--- src/rtl/stack_pkg.sv ---
// Shared defaults and request decoding for the LIFO stack.
package stack_pkg;

    localparam int unsigned STACK_WIDTH = 16;
    localparam int unsigned STACK_DEPTH = 8;

    // Encoding is {push, pop}, so the request bits cast straight onto it.
    typedef enum logic [1:0] {
        OP_NONE = 2'b00,
        OP_POP  = 2'b01,
        OP_PUSH = 2'b10,
        OP_SWAP = 2'b11
    } op_e;

    function automatic op_e decode_op(input logic push, input logic pop);
        return op_e'({push, pop});
    endfunction

endpackage

--- src/rtl/lifo_stack_if.sv ---
// Request/status bundle between the datapath (master) and the stack (slave).
interface lifo_stack_if
    import stack_pkg::*;
#(
    parameter int unsigned WIDTH = STACK_WIDTH,
    parameter int unsigned DEPTH = STACK_DEPTH,
    parameter int unsigned CW    = $clog2(DEPTH + 1)
);

    logic             clear;
    logic             push;
    logic             pop;
    logic [WIDTH-1:0] din;
    logic [WIDTH-1:0] pop_data;
    logic             pop_valid;
    logic [WIDTH-1:0] top;
    logic [CW-1:0]    count;
    logic             full;
    logic             empty;
    logic             ovf;
    logic             unf;

    modport master (
        output clear, push, pop, din,
        input  pop_data, pop_valid, top, count, full, empty, ovf, unf
    );

    modport slave (
        input  clear, push, pop, din,
        output pop_data, pop_valid, top, count, full, empty, ovf, unf
    );

endinterface

--- src/rtl/stack_ram.sv ---
// DEPTH x WIDTH register array: one synchronous write port, one asynchronous read port.
module stack_ram #(
    parameter int unsigned WIDTH = 16,
    parameter int unsigned DEPTH = 8,
    parameter int unsigned AW    = $clog2(DEPTH)
) (
    input  logic             clk,
    input  logic             we,
    input  logic [AW-1:0]    waddr,
    input  logic [WIDTH-1:0] wdata,
    input  logic [AW-1:0]    raddr,
    output logic [WIDTH-1:0] rdata
);

    localparam logic [AW:0] DepthW = (AW + 1)'(DEPTH);

    logic [WIDTH-1:0] mem [DEPTH];

    // Storage write; contents deliberately not reset.
    always_ff @(posedge clk) begin
        if (we) begin
            mem[waddr] <= wdata;
        end
    end

    // Asynchronous read; addresses past the last entry (non power-of-two DEPTH) read as 0.
    always_comb begin
        rdata = '0;
        if ({1'b0, raddr} < DepthW) begin
            rdata = mem[raddr];
        end
    end

endmodule

--- src/rtl/lifo_stack.sv ---
// Clocked LIFO: count doubles as the stack pointer, mem[count-1] is the top entry.
module lifo_stack
    import stack_pkg::*;
#(
    parameter int unsigned WIDTH = STACK_WIDTH,
    parameter int unsigned DEPTH = STACK_DEPTH
) (
    input logic         clk,
    input logic         rst,
    lifo_stack_if.slave bus
);

    localparam int unsigned CW = $clog2(DEPTH + 1);
    localparam int unsigned AW = $clog2(DEPTH);
    localparam logic [CW-1:0] DepthC = CW'(DEPTH);

    logic [CW-1:0]    count_q, count_d;
    logic [WIDTH-1:0] pop_data_q, pop_data_d;
    logic             pop_valid_q, pop_valid_d;
    logic             ovf_q, ovf_d;
    logic             unf_q, unf_d;

    logic             full;
    logic             empty;
    logic [AW-1:0]    top_idx;
    logic [AW-1:0]    push_idx;
    logic [WIDTH-1:0] rdata;
    logic             we;
    logic [AW-1:0]    waddr;
    op_e              op;

    assign full     = (count_q == DepthC);
    assign empty    = (count_q == '0);
    // Wraps when empty; the read result is masked off in that case.
    assign top_idx  = AW'(count_q - 1'b1);
    // Truncates to 0 when full; never used for a write then.
    assign push_idx = AW'(count_q);
    assign op       = decode_op(bus.push, bus.pop);

    stack_ram #(
        .WIDTH (WIDTH),
        .DEPTH (DEPTH),
        .AW    (AW)
    ) u_ram (
        .clk   (clk),
        .we    (we),
        .waddr (waddr),
        .wdata (bus.din),
        .raddr (top_idx),
        .rdata (rdata)
    );

    // Next-state decode: clear wins, then the (push, pop) request.
    always_comb begin
        count_d     = count_q;
        pop_data_d  = pop_data_q;
        pop_valid_d = 1'b0;
        ovf_d       = ovf_q;
        unf_d       = unf_q;
        we          = 1'b0;
        waddr       = push_idx;
        if (bus.clear) begin
            count_d    = '0;
            pop_data_d = '0;
            ovf_d      = 1'b0;
            unf_d      = 1'b0;
        end else begin
            unique case (op)
                OP_NONE: begin
                end
                OP_PUSH: begin
                    if (!full) begin
                        we      = 1'b1;
                        count_d = count_q + 1'b1;
                    end else begin
                        ovf_d = 1'b1;
                    end
                end
                OP_POP: begin
                    if (!empty) begin
                        pop_data_d  = rdata;
                        pop_valid_d = 1'b1;
                        count_d     = count_q - 1'b1;
                    end else begin
                        unf_d = 1'b1;
                    end
                end
                OP_SWAP: begin
                    pop_valid_d = 1'b1;
                    if (!empty) begin
                        // Replace top: old top out, din written in its place.
                        pop_data_d = rdata;
                        we         = 1'b1;
                        waddr      = top_idx;
                    end else begin
                        // Nothing stored: din passes straight through.
                        pop_data_d = bus.din;
                    end
                end
                default: begin
                end
            endcase
        end
    end

    // State registers with asynchronous reset.
    always_ff @(posedge clk or posedge rst) begin
        if (rst) begin
            count_q     <= '0;
            pop_data_q  <= '0;
            pop_valid_q <= 1'b0;
            ovf_q       <= 1'b0;
            unf_q       <= 1'b0;
        end else begin
            count_q     <= count_d;
            pop_data_q  <= pop_data_d;
            pop_valid_q <= pop_valid_d;
            ovf_q       <= ovf_d;
            unf_q       <= unf_d;
        end
    end

    // Status outputs are functions of state only.
    always_comb begin
        bus.count     = count_q;
        bus.full      = full;
        bus.empty     = empty;
        bus.top       = empty ? '0 : rdata;
        bus.pop_data  = pop_data_q;
        bus.pop_valid = pop_valid_q;
        bus.ovf       = ovf_q;
        bus.unf       = unf_q;
    end

endmodule

--- src/flat_wrapper.sv ---
// flat-port wrapper written by rule: the top's interface ports become plain ports
module lifo_stack_flat import stack_pkg::*;
#(
    parameter int unsigned WIDTH = STACK_WIDTH,
    parameter int unsigned DEPTH = STACK_DEPTH
)
  (clk, rst, bus_clear, bus_push, bus_pop, bus_din, bus_pop_data, bus_pop_valid, bus_top, bus_count, bus_full, bus_empty, bus_ovf, bus_unf);
  lifo_stack_if #(.WIDTH(WIDTH), .DEPTH(DEPTH)) bus_i ();
  input logic clk;
  input logic rst;
  input wire logic [$bits(bus_i.clear)-1:0] bus_clear;
  input wire logic [$bits(bus_i.push)-1:0] bus_push;
  input wire logic [$bits(bus_i.pop)-1:0] bus_pop;
  input wire logic [$bits(bus_i.din)-1:0] bus_din;
  output wire logic [$bits(bus_i.pop_data)-1:0] bus_pop_data;
  output wire logic [$bits(bus_i.pop_valid)-1:0] bus_pop_valid;
  output wire logic [$bits(bus_i.top)-1:0] bus_top;
  output wire logic [$bits(bus_i.count)-1:0] bus_count;
  output wire logic [$bits(bus_i.full)-1:0] bus_full;
  output wire logic [$bits(bus_i.empty)-1:0] bus_empty;
  output wire logic [$bits(bus_i.ovf)-1:0] bus_ovf;
  output wire logic [$bits(bus_i.unf)-1:0] bus_unf;
  assign bus_i.clear = bus_clear;
  assign bus_i.push = bus_push;
  assign bus_i.pop = bus_pop;
  assign bus_i.din = bus_din;
  assign bus_pop_data = bus_i.pop_data;
  assign bus_pop_valid = bus_i.pop_valid;
  assign bus_top = bus_i.top;
  assign bus_count = bus_i.count;
  assign bus_full = bus_i.full;
  assign bus_empty = bus_i.empty;
  assign bus_ovf = bus_i.ovf;
  assign bus_unf = bus_i.unf;
  lifo_stack #(.WIDTH(WIDTH), .DEPTH(DEPTH)) u_core (.clk(clk), .rst(rst), .bus(bus_i));
endmodule
--- config.mk ---
export PLATFORM = ihp-sg13g2
export DESIGN_NAME = lifo_stack_flat
export DESIGN_NICKNAME = d
export VERILOG_FILES = /design/src/rtl/stack_pkg.sv /design/src/rtl/lifo_stack_if.sv /design/src/rtl/stack_ram.sv /design/src/rtl/lifo_stack.sv /design/src/flat_wrapper.sv
export SDC_FILE = /design/constraint.sdc
export NUM_CORES = 1
export LEC_CHECK = 0
export BUFFER_PORTS_ARGS = -buffer_cell sg13g2_buf_2
export CAP_MARGIN = 20
export CORE_MARGIN = 20
export CORE_UTILIZATION = 54
export DETAILED_ROUTE_END_ITERATION = 8
export HOLD_SLACK_MARGIN = 0.05
export PLACE_DENSITY_LB_ADDON = 0.1
export SYNTH_ARGS = -nofsm -noshare
export SYNTH_HDL_FRONTEND = slang
export SYNTH_SLANG_ARGS = --single-unit
export TNS_END_PERCENT = 1
--- constraint.sdc ---
create_clock -name clk -period 1.2 [get_ports clk]
set_clock_uncertainty 0.2 [all_clocks]
set_input_delay 0.12 -clock clk [delete_from_list [all_inputs] [get_ports clk]]
set_output_delay 0.12 -clock clk [all_outputs]
set_load 0.005 [all_outputs]
# --- After elaboration in Yosys (flattened, before gate mapping) ---
# Memory sizes are Yosys's and may differ from the RTL's.
# Index checks and enable logic that the tools add are counted.
totals:
  in_bits: 21
  regBits: 23
  ram_bits: 128
  memories: 1
  wordCells: 51
  output_inout_bits: 41
memory_table:
  columns: ["memory", "depth", "width", "read_ports", "rd_clocked_by_memory_dff", "wr", "line_no", "source"]
  rows:
  - ["u_core.u_ram.mem", 8, 16, 1, 0, 1, "stack_ram.sv:17", "logic [WIDTH-1:0] mem [DEPTH];"]
classes:
  n_reduce_logical: 11
  mux: 26
  n_eq_ne: 6
  addsub: 2
ops:
  columns: ["cell", "n"]
  rows:
  - ["2-to-1 mux 16 bit", 4]
  - ["case mux 16 bit (2 select lines)", 1]
  - ["2-to-1 mux 1 bit", 12]
  - ["2-to-1 mux 4 bit", 3]
  - ["2-to-1 mux 3 bit", 3]
  - ["case mux 4 bit (2 select lines)", 1]
  - ["nonzero test 2 bit", 4]
  - ["!= test 3 bit (second input constant)", 2]
  - ["AND reduction 2 bit", 3]
  - ["nonzero test 3 bit", 2]
  - ["adder 4 x 1 -> 4 bit (second input constant)", 1]
  - ["equality test 2 bit (second input constant)", 2]
  - ["equality test 4 bit (second input constant)", 1]
  - ["zero test 4 bit", 1]
  - ["case mux 1 bit (2 select lines)", 2]
  - ["subtractor 4 x 1 -> 4 bit (second input constant)", 1]
  - ["AND reduction 3 bit", 1]
  - ["equality test 2 x 1 -> 1 bit (second input constant)", 1]

# --- Longest topological paths before layout ---
# Gate-level depths: netlist of the first run.
depth:
  word_depth: 6
  mapped_depth: 9
  ltp_nobuf: 5

# --- Cells and area by module ---
# Synthesis of the first run repeated with hierarchy kept, for this count alone.
unflattened:
  cells_unflattened: 537
  area_unflattened_um2: 13752.5
modules_own_cells:
  columns: ["mod", "cells_per_inst", "area_each_um2", "seq_area_each_um2", "n_inst"]
  rows:
  - ["stack_ram", 361, 10888.2, 6270.6, 1]
  - ["lifo_stack", 176, 2864.3, 1126.7, 1]

# --- Worst setup path before layout of the first run ---
# Ideal clock, no wire load.
synth_path:
  path_type: "reg2reg"
  from: "reg u_core.count_q[3], in the netlist u_core.bus.count[3]"
  to: "reg u_core.pop_data_q[2], in the netlist u_core.bus.pop_data[2]"
  synth_period_minus_slack_ns: 1.321
  required_time_ns: 0.871
  path_buffers: 4
  path_slack_ns: -0.121
  arrival_ns: 0.992
  path_stages_with_launch: 10
  setup_time_ns: 0.129
  cell_sequence: "dfrbpq_1 buf_8 or4_1 buf_8 inv_16 and3_2 buf_8 buf_16 a22oi_1 o21ai_1"
synth_between:
  elab_chain_len: 4
  elab_cells_between_ends: 6
  classes_between: "eq/ne: 1; mux: 3; reduce/logical: 2"
synth_lines:
  columns: ["element", "line_no", "source"]
  rows:
  - ["start: declaration", "lifo_stack.sv:17", "logic [CW-1:0] count_q, count_d;"]
  - ["start signal: assignment", "lifo_stack.sv:115", "count_q <= count_d;"]
  - ["zero test 4 bit (*)", "lifo_stack.sv:33", "assign empty = (count_q == '0);"]
  - ["2-to-1 mux 16 bit", "lifo_stack.sv:90", "if (!empty) begin"]
  - ["case mux 16 bit (2 select lines)", "lifo_stack.sv:68", "unique case (op)"]
  - ["2-to-1 mux 16 bit", "lifo_stack.sv:62", "if (bus.clear) begin"]
  - ["end signal: assignment", "lifo_stack.sv:116", "pop_data_q <= pop_data_d;"]
  - ["end: declaration", "lifo_stack.sv:18", "logic [WIDTH-1:0] pop_data_q, pop_data_d;"]
# Every way passes the cells marked *; elsewhere a longest branch is shown, timed or not.
# A chain may end at the register's enable or synchronous reset.

# --- Worst setup path in the final report of the first run ---
layout_path:
  from: "reg u_core.count_q[1], in the netlist u_core.bus.count[1]"
  to: "out bus_top[4]"
layout_between:
  elab_chain_len: 3
  elab_cells_between_ends: 4
  classes_between: "add/sub: 1; mux: 1; reduce/logical: 1; memory: 1"
layout_lines:
  columns: ["element", "line_no", "source"]
  rows:
  - ["subtractor 4 x 1 -> 4 bit", "lifo_stack.sv:35", "assign top_idx = AW'(count_q - 1'b1);"]
  - ["memory (8 x 16 bit)", null, null]
  - ["2-to-1 mux 16 bit (*)", "lifo_stack.sv:128", "bus.top = empty ? '0 : rdata;"]
  - ["end: declaration", "flat_wrapper.sv:17", "output wire logic [$bits(bus_i.top)-1:0] bus_top;"]
# Marked as above.

==> results.json, run 1 <==
{
  "antenna_found_initial": 0,
  "endpoint": "bus_top[4]",
  "r2r_cells": 11,
  "nets": 917,
  "rows": 41,
  "dp_worst_setup_slack_ps": -204,
  "startpoint_type": "register",
  "hold_violations": 0,
  "cts_root_buf": "buf_8",
  "r2r-start": "u_core.bus.count[1]",
  "ir_worst_vdd_mv": 12.1,
  "wl_per_cell_um": 28.7,
  "yosysWarnings": 1,
  "cts_buffers": 49,
  "critPathSlowestCell": "mux4_1",
  "grt_setup_unrepaired": "yes",
  "drtAntennaViolNets": 0,
  "r2r_end": "u_core.bus.pop_data[3]",
  "num_io_pins": 62,
  "cts_sinks": 151,
  "clock_latency_ps": 370,
  "status": "finished, violations left",
  "p_per_area_nw_per_um2": 798,
  "layout-drive-gt1-share_pct": 26.4,
  "drv_fanout": 1,
  "worstPathRequired_ps": 880,
  "io_buffer_count": 61,
  "globalplace.congestion": 0.489,
  "grt_pass1_wl_um": 39700,
  "hold_depth": 6,
  "max_freq_ghz": 0.599,
  "postLayoutCoreUtil_pct": 74.2,
  "hold_class": "primary input to register",
  "violations": "max-fanout violations, negative setup slack",
  "core_area_um2": 24500,
  "fp.dieArea_um2": 39600,
  "dr_total_vias": 5172,
  "htree_levels": 5,
  "cap_violations": 0,
  "worstPathCellList": "buf_1, buf_8, buf_8, mux4_1, a21oi_2, nor2_1, buf_2",
  "synth.ff_latch_count": 151,
  "cts.clk_slew.worst_paths_ps": 30,
  "nFillCells": 982,
  "cp_max_fo": 8,
  "area_delta_synth_final_pct": 33.6,
  "drtPass1Iterations": 4,
  "cp_common_cell": "buf_8",
  "slowest_delay_ps": 250,
  "power.total_mw": 14.5,
  "tap_cells": 0,
  "gr-total-overflow": 0,
  "rrSetupSlack_ps": -390,
  "clock_path_buffers": 3,
  "post-route-period-util_pct": 139,
  "grt_max_degree": 17,
  "drc": 0,
  "die_y_um": 199,
  "min_period_ps": 1670,
  "wl_um": 25900,
  "startpoint": "u_core.bus.count[1]",
  "setup_viol": 169,
  "die_x_um": 199,
  "critPathKind": "register to output pin",
  "synthDistinctLibCells": 34,
  "postSynthCellCount": 556,
  "dpl.hpwl_um": 19200,
  "viasPerCell": 5.72,
  "grt_pass1_vias": 5629,
  "syn_area_um2": 13600,
  "finalSetupTns_ps": -28760,
  "yosysSeqAreaShare_pct": 54.2,
  "max-slew-margin-rel_pct": 90.4,
  "drv_slew": 0,
  "worstMarginPinSlew_ps": 241,
  "arrival_ps": 1350,
  "first_iter_violations": 267,
  "antenna_cells": 0,
  "initial_core_util_pct": 55.6,
  "synth.avg_cell_area_um2": 24.5,
  "timing.final.ws_setup_ps": -470,
  "cts_tree": "done",
  "p_leak_nw": 565,
  "critical_path.endpoint_type": "output pin",
  "grt_usage_pct": 8.90
}
-- worst min-delay path by stage --
stage | start | to | slack, ps
after floorplan | u_core.bus.ovf | u_core.bus.ovf | 70
after global placement | u_core.bus.ovf | u_core.bus.ovf | 70
after detailed placement | u_core.bus.unf | u_core.bus.unf | 80
after CTS | bus_push | u_core.u_ram.mem[5][0] | 40
after global routing | bus_push | u_core.u_ram.mem[5][11] | 60
final | bus_push | u_core.u_ram.mem[5][0] | 80
-- cell families after synthesis --
logic type / count (synthesis) / share of synthesized area, %
xor gates and xnor gates: 1 / 0.106
other: 1 / 0.0532
muxes: 161 / 25.8
DFF: 151 / 54.2
AOI/OAI and AO/OA: 70 / 5.06
and+or+nand+nor: 101 / 6.65
buffers and inverters: 71 / 8.09
-- worst max-delay path, delay by kind of cell, from the launching register on --
kind / cells / cell delay (ps)
AO/OA/AOI/OAI: 1 / 90
multiplexers: 1 / 250
AND/OR/NAND/NOR: 1 / 40
flip-flops: 1 / 210
buffers and inverters: 4 / 360
-- routing by layer --
layer	part of all wire, %	global-route usage, %	routed length, µm	vias up
Metal4	2.7	0	702	0
Metal5	0	0	0	-
Metal3	43	14.0	11200	118
Metal1	-	-	-	2701
Metal2	54	22.6	14100	2353
-- timing repair --
item | CTS | global route
hold buffers | 20 | 0
endpoints found under the setup margin | 169 | 171
hold endpoints to repair | 156 | 0
setup buffers | 6 | 5
resized for setup | 68 | 30
pin swaps | 3 | 9
-- cell type report --
cell class              instances  area, µm²  area share (%)
flip-flops and latches        151       7400            40.6
repair buffers                226       2960            16.2
clock inverters                 9       49.0           0.269
multi-input cells             333       5300            29.1
inverters                       7       67.1           0.368
clock buffers                  50       1510            8.29
tie cells                     128        929            5.10
-- through the flow --
step,hold WS (ps),instances,cell area [µm²]
after floorplan,69.3,683,14600
after global placement,72.5,815,15700
after detailed placement,84.2,815,15700
after CTS,44.4,900,18000
after global routing,64.3,904,18200
final,82.6,904,18200
-- power by group --
part / internal (mW) / switching (mW)
clock network: 3.98 / 1.75
logic: 0.682 / 0.474
registers: 7.47 / 0.174
-- flip-flops by register name, indices dropped and copies added (netlist names) --
name                  flops
u_core.bus.count          4
u_core.bus.ovf            1
u_core.bus.pop_data      16
u_core.bus.pop_valid      1
u_core.bus.unf            1
u_core.u_ram.mem        128
-- cell usage after synthesis --
cell	count	area, µm²
a21o_1	3	38.1
nand3_1	6	54.4
or3_1	1	12.7
and3_2	1	12.7
a221oi_1	3	43.5
nand2_2	2	21.8
or2_1	2	18.1
inv_16	1	34.5
nor3_2	2	32.7
nor3_1	8	72.6
xor2_1	1	14.5
nand2_1	4	29.0
or4_1	1	14.5
nand2b_1	7	63.5
a22oi_1	16	174
dfrbpq_1	151	7400
nand4_1	1	10.9
nand3b_1	1	12.7
and2_1	2	18.1
nor2_1	25	181
buf_4	19	276
inv_1	6	32.7
buf_8	23	543
mux2_1	131	2380
a21oi_1	22	200
buf_16	1	45.4
and3_1	1	12.7
nor2b_2	1	12.7
buf_1	10	72.6
nor2b_1	36	327
o21ai_1	26	236
tiehi	1	7.26
mux4_1	30	1140
buf_2	11	99.8
-- cell usage in the layout (no fill, tap or decap), drive strengths merged, types with 2 or more instances in the layout --
cell and instances:
dlygate4sd3 20, a22oi 16, nand2 6, o21ai 26, nor2 25, a221oi 3
inv 16, nand2b 7, nor3 10, a21o 3, and3 2, or2 2
nand3 6, mux4 30, and2 2, mux2 131, buf 256, dfrbpq 151
nor2b 37, tiehi 128, a21oi 22
Note: power is estimated with default switching activity, not from simulation.
==> run 2, diff against run 1 <==
Settings changed: SYNTH_HIERARCHICAL set to 1.
==> run 2 against run 1 <==
Compared with the run above: the flow still finishes with violations (max-fanout violations, negative setup slack); area after synthesis increased by 0.82%; total power up 14%; utilization shrank 2.1 points; register-to-register slack got worse by 330 ps; clock power fell by 0.7%; combinational power rose by 100%; critical endpoint is now bus_top[9].
==> results.json, run 2 <==
{
  "worstMarginPinSlew_ps": 221,
  "post-route-period-util_pct": 166,
  "yosysWarnings": 5,
  "viasPerCell": 5.88,
  "startpoint_type": "register",
  "syn_area_um2": 13800,
  "synth-xor-area-share_pct": 0.211,
  "clock_latency_ps": 370,
  "timing.final.ws_setup_ps": -793,
  "postLayoutCoreUtil_pct": 72.1,
  "dr_total_vias": 5116,
  "wl_metal2_um": 13800,
  "arrival_ps": 1670,
  "area_delta_synth_final_pct": 29.5,
  "worstPathCellList": "nor2_2, xor2_1, buf_8, buf_16, buf_16, mux4_1, mux2_1, buf_1, nor2b_1, buf_2",
  "clock_path_buffers": 3,
  "cts_root_buf": "buf_8",
  "first_iter_violations": 221,
  "die_x_um": 200,
  "max-slew-margin-rel_pct": 91.2,
  "grt_setup_unrepaired": "yes",
  "post-synth-top-area-cell": "dfrbpq_1",
  "power.total_mw": 16.6,
  "cp_common_cell": "buf_16",
  "worstPathRequired_ps": 880,
  "synthFlopType": "dfrbpq_1",
  "setup_viol": 166,
  "synthDistinctLibCells": 33,
  "tap_cells": 0,
  "synth.top_cells.by_count": "dfrbpq_1, mux2_1, mux4_1",
  "hold_violations": 0,
  "wl_per_cell_um": 29.3,
  "cp_top_family": "buffers and inverters",
  "drv_fanout": 1,
  "yosysSeqAreaShare_pct": 53.8,
  "synth_top_area_share_pct": 53.8,
  "max_freq_ghz": 0.502,
  "fp.dieArea_um2": 39800,
  "slowest_delay_ps": 220,
  "p_per_area_nw_per_um2": 932,
  "synth.area.top_cells": "dfrbpq_1, mux2_1, mux4_1, buf_8, mux2_2",
  "drtPass1Iterations": 4,
  "synth.avg_cell_area_um2": 25.6,
  "layout-drive-gt1-share_pct": 24.5,
  "core_area_um2": 24700,
  "die_y_um": 200,
  "p_leak_nw": 591,
  "dpl.hpwl_um": 18400,
  "io_buffer_count": 61,
  "mostFrequentLayoutCell": "dfrbpq_1",
  "cts.clk_slew.worst_paths_ps": 30,
  "ff_latch_area_um2": 7400,
  "rows": 41,
  "grt_pass1_vias": 5524,
  "synth.area.mux_share_pct": 28.5,
  "cts_buffers": 49,
  "gr-total-overflow": 0,
  "htree_levels": 5,
  "drc": 0,
  "synth_comb_area_leader": "multiplexers",
  "regMostFlops": "u_core/u_ram/mem",
  "cts_tree": "done",
  "nets": 884,
  "status": "finished, violations left",
  "synth_compound_area_share_pct": 3.36,
  "antenna_found_initial": 0,
  "cts_sinks": 151,
  "wl_metal4_um": 570,
  "final_cell_mix": "dfrbpq_1, mux2_1, tiehi",
  "cp_max_fo": 7,
  "critical_path.endpoint_type": "output pin",
  "synth.most_common_cell": "dfrbpq_1",
  "initial_core_util_pct": 55.7,
  "wl_um": 25500,
  "globalplace.congestion": 0.467,
  "holdWs_ps": 72.8,
  "drtAntennaViolNets": 0,
  "postSynthCellCount": 537,
  "worst-path-buf-inv": 5,
  "multiInputGateArea_um2": 5380,
  "violations": "max-fanout violations, negative setup slack",
  "grt_usage_pct": 8.68,
  "grt_max_degree": 17,
  "cap_violations": 0,
  "min_period_ps": 1990,
  "synth.ff_latch_count": 151,
  "drv_slew": 0,
  "largest_register_ffs": 128,
  "hold_class": "primary input to register",
  "grt_pass1_wl_um": 39000,
  "ir_worst_vdd_mv": 9.32,
  "antenna_cells": 0,
  "num_io_pins": 62,
  "synthSimpleGateAreaFrac_pct": 6.62,
  "critPathSlowestCell": "mux4_1",
  "critPathKind": "register to output pin",
  "nFillCells": 993,
  "wl_metal3_um": 11200
}
-- run 2: changes by cell type in the layout (fill, tap and decap cells not counted), sizes merged, moves of 6 or more --
| cell | previous run | this run |
|---|---|---|
| a21oi | 22 | 7 |
| buf | 256 | 235 |
| mux2 | 131 | 147 |
| nand2b | 7 | 25 |
| nand3 | 6 | 0 |
| nand3b | 1 | 17 |
| nor2 | 25 | 14 |
| nor2b | 37 | 19 |
| nor3 | 10 | 3 |
-- run 2: worst paths after layout --
kind / start / endpoint / slack [ps] / cells past startpoint
worst max-delay path: u_core/bus.count[0] / bus_top[9] / -790 / 10
worst min-delay path: bus_push / u_core/bus.pop_data[13] / 70 / 5
worst max register to register: u_core/bus.count[0] / u_core/bus.pop_data[3] / -720 / 14
worst min register to register: u_core/bus.ovf / u_core/bus.ovf / 80 / 2
max in group asynchronous: rst / u_core/bus.pop_data[8] / 230 / 4
min in group asynchronous: rst / u_core/bus.count[1] / 320 / 3
-- run 2: final cells by class --
| class | count | area share [%] |
|---|---|---|
| Sequential cell | 151 | 41.6 |
| Multi-Input combinational cell | 320 | 30.2 |
| Timing Repair Buffer | 208 | 14.1 |
| Clock buffer | 49 | 8.45 |
| Tie cell | 128 | 5.22 |
| Clock inverter | 9 | 0.275 |
| Inverter | 5 | 0.194 |
-- run 2: worst register-to-register path, stage by stage, from the launching register on --
cell,delay [ps]
dfrbpq_2,200
nor2_2,80
xor2_1,150
buf_8,130
buf_16,90
mux4_1,230
mux2_1,130
buf_1,70
buf_1,70
buf_1,70
buf_1,60
buf_1,60
buf_1,60
o21ai_1,100
a22oi_1,90
-- run 2: power breakdown --
| group | switching [mW] | internal (mW) |
|---|---|---|
| combinational | 0.826 | 1.55 |
| sequential | 0.345 | 8.17 |
| clock | 1.72 | 3.97 |
| total | 2.90 | 13.7 |
-- run 2: layer usage --
| metal | global-route usage (%) | vias up | part of all wire [%] |
|---|---|---|---|
| Metal1 | - | 2626 | - |
| Metal2 | 21.6 | 2402 | 54 |
| Metal3 | 13.9 | 88 | 44 |
| Metal4 | 0.0561 | 0 | 2.2 |
| Metal5 | 0 | - | 0 |
-- run 2: cells by family after synthesis --
| family | after synthesis |
|---|---|
| multiplexers | 179 |
| buffers and inverters | 65 |
| AO/OA/AOI/OAI | 47 |
| AND/OR/NAND/NOR | 92 |
| XOR/XNOR | 2 |
| flip-flops | 151 |
| other | 1 |
-- run 2: timing repair --
| action | in CTS | in global routing |
|---|---|---|
| endpoints found under the hold margin | 156 | 0 |
| setup endpoints to repair | 168 | 172 |
| hold buffers | 22 | 0 |
| pin swaps | 15 | 7 |
| resized for setup | 27 | 23 |
| setup buffers | 18 | 6 |
-- run 2: through the flow --
step / instances / TNS (ps) / instance area (µm²) / setup WS [ps]
2_1_floorplan: 664 / -68480 / 14700 / -522
3_3_place_gp: 769 / -67490 / 15400 / -480
3_5_place_dp: 769 / -71730 / 15400 / -522
4_1_cts: 867 / -102720 / 17600 / -767
5_1_grt: 870 / -113720 / 17800 / -878
6_report: 870 / -94150 / 17800 / -793
==> run 3, diff against run 2 <==
Settings changed: PLACE_DENSITY set to 0.79, PLACE_DENSITY_LB_ADDON 0.1 to unset.
==> run 3 against run 2 <==
Compared with the run above: the run still ends with max-fanout violations, negative setup slack unresolved; total power up 0.62%; utilization shrank 0.059 points; first-iteration DRC count is 36% higher; critical path type unchanged; critical endpoint is now bus_top[6]; largest cell class unchanged.
==> results.json, run 3 (synthesized netlist as in run 2, its figures left out) <==
{
  "rows": 41,
  "hold_class": "register to register",
  "drtAntennaViolNets": 0,
  "layout-drive-gt1-share_pct": 25.5,
  "die_x_um": 200,
  "internal_power_mw": 13.7,
  "grt_setup_unrepaired": "yes",
  "status": "finished, violations left",
  "worstPathRequired_ps": 880,
  "cts.clk_slew.worst_paths_ps": 20,
  "wl_per_cell_um": 33.1,
  "die_y_um": 200,
  "post-route-period-util_pct": 167,
  "wl_metal4_um": 1550,
  "num_io_pins": 62,
  "p_per_area_nw_per_um2": 938,
  "wl_metal2_um": 15900,
  "min_from": "u_core/bus.unf",
  "postLayoutCoreUtil_pct": 72.0,
  "drc": 0,
  "cts_tree": "done",
  "ir_worst_vdd_mv": 9.74,
  "initial_core_util_pct": 55.7,
  "hold_violations": 0,
  "clock_latency_ps": 360,
  "worstMarginPinSlew_ps": 251,
  "antenna_found_initial": 0,
  "grt_pass1_vias": 5659,
  "cts_root_buf": "buf_8",
  "regMostFlops": "u_core/u_ram/mem",
  "grt_pass1_wl_um": 42000,
  "min_period_ps": 2010,
  "clock_path_buffers": 3,
  "first_iter_violations": 300,
  "sw_frac_of_total_pct": 18.1,
  "area_delta_synth_final_pct": 29.4,
  "drv_fanout": 1,
  "r2r-start": "u_core/bus.count[1]",
  "drtPass1Iterations": 4,
  "grt_usage_pct": 9.40,
  "cts_buffers": 49,
  "max-slew-margin-rel_pct": 90.0,
  "nets": 880,
  "fp.dieArea_um2": 39800,
  "max_freq_ghz": 0.498,
  "startpoint": "u_core/bus.count[0]",
  "violations": "max-fanout violations, negative setup slack",
  "slowest_delay_ps": 220,
  "largest_register_ffs": 128,
  "antenna_cells": 0,
  "dpl.hpwl_um": 18900,
  "final_cell_mix": "dfrbpq_1, mux2_1, tiehi",
  "arrival_ps": 1690,
  "holdWs_ps": 90.1,
  "combPwrFrac_pct": 14.5,
  "grt_util_metal2_pct": 25.1,
  "htree_levels": 5,
  "viasPerCell": 6.20,
  "mostFrequentLayoutCell": "dfrbpq_1",
  "p_sw_mw": 3.01,
  "timing.final.ws_setup_ps": -807,
  "worstPathCellList": "buf_8, xnor2_1, buf_2, buf_8, buf_1, mux4_1, mux2_1, buf_1, nor2b_1, buf_2",
  "tap_cells": 0,
  "globalplace.congestion": 0.461,
  "startpoint_type": "register",
  "power_frac_seq_pct": 51.2,
  "clkPwrFrac_pct": 34.3,
  "critPathSlowestCell": "dfrbpq_2",
  "wl_metal3_um": 11200,
  "p_leak_nw": 611,
  "cts_sinks": 151,
  "setup_viol": 167,
  "grt.busiest_layer": "Metal2",
  "io_buffer_count": 61,
  "metal3_usage_pct": 13.7,
  "gr-total-overflow": 0,
  "critical_path.endpoint_type": "output pin",
  "drv_slew": 0,
  "dp_worst_setup_slack_ps": -524,
  "critPathKind": "register to output pin",
  "grt_util_metal4_pct": 0.112,
  "core_area_um2": 24700,
  "cap_violations": 0,
  "cp_max_fo": 8,
  "dr_total_vias": 5366,
  "grt_max_degree": 17,
  "wl_um": 28700
}
==> run 3: cell types whose count changed in the layout (fill, tap and decap cells not counted), moves of 4 or more <==
cell      before  now
nand2b_1      22   18
nand2b_2       3    7
buf_4          4    8
buf_1         64   58
==> run 3: path summary, 6_finish.rpt <==
kind	slack [ps]	cells past startpoint	to
min in group asynchronous	330	4	u_core/bus.pop_data[13]
worst min register to register	90	2	u_core/bus.unf
worst max register to register	-650	11	u_core/u_ram/mem[1][7]
worst max-delay path	-810	10	bus_top[6]
worst min-delay path	90	2	u_core/bus.unf
max in group asynchronous	250	5	u_core/bus.pop_data[4]
==> run 3: power groups by stage <==
stage | clock network [mW] | registers (mW) | logic, mW
2_1_floorplan | 0 | 8.44 | 1.73
3_3_place_gp | 0 | 8.53 | 2.12
3_5_place_dp | 0 | 8.58 | 2.17
4_1_cts | 5.75 | 8.53 | 2.32
5_1_grt | 6.01 | 8.60 | 2.57
6_report | 5.72 | 8.55 | 2.43
==> run 3: final cells by class <==
type / instances / area [µm²]
flip-flops and latches: 151 / 7400
fillers: 904 / 6900
multi-input cells: 320 / 5400
repair buffers: 204 / 2480
clock buffers: 49 / 1500
tie cells: 128 / 929
clock inverters: 9 / 49.0
inverters: 5 / 34.5
==> run 3: stage by stage <==
stage	setup TNS [ps]	power [mW]	cells	instance area (µm²)
6_report	-95690	16.7	866	17800
3_3_place_gp	-64400	10.6	777	15400
5_1_grt	-112120	17.2	866	17800
4_1_cts	-69330	16.6	862	17600
3_5_place_dp	-72420	10.7	777	15400
2_1_floorplan	-68480	10.2	664	14700
==> run 3: timing repair <==
item	4_1_cts	5_1_grt
endpoints found under the hold margin	161	0
pin swaps	17	7
setup buffers	5	4
gates resized for setup	36	32
gates cloned	0	0
endpoints found under the setup margin	167	171
hold buffers	22	0
==> run 3: worst max-delay path, delay by kind of cell (launching register included) <==
| family | cells | cell delay [ps] |
|---|---|---|
| buffers and inverters | 6 | 570 |
| multiplexers | 2 | 290 |
| flip-flops | 1 | 220 |
| XOR/XNOR | 1 | 160 |
| AND/OR/NAND/NOR | 1 | 70 |
==> run 3: per-layer routing <==
metal / part of all wire [%] / up-vias
Metal5: 0.26 / -
Metal4: 5.4 / 6
Metal3: 39 / 202
Metal2: 55 / 2538
Metal1: - / 2620
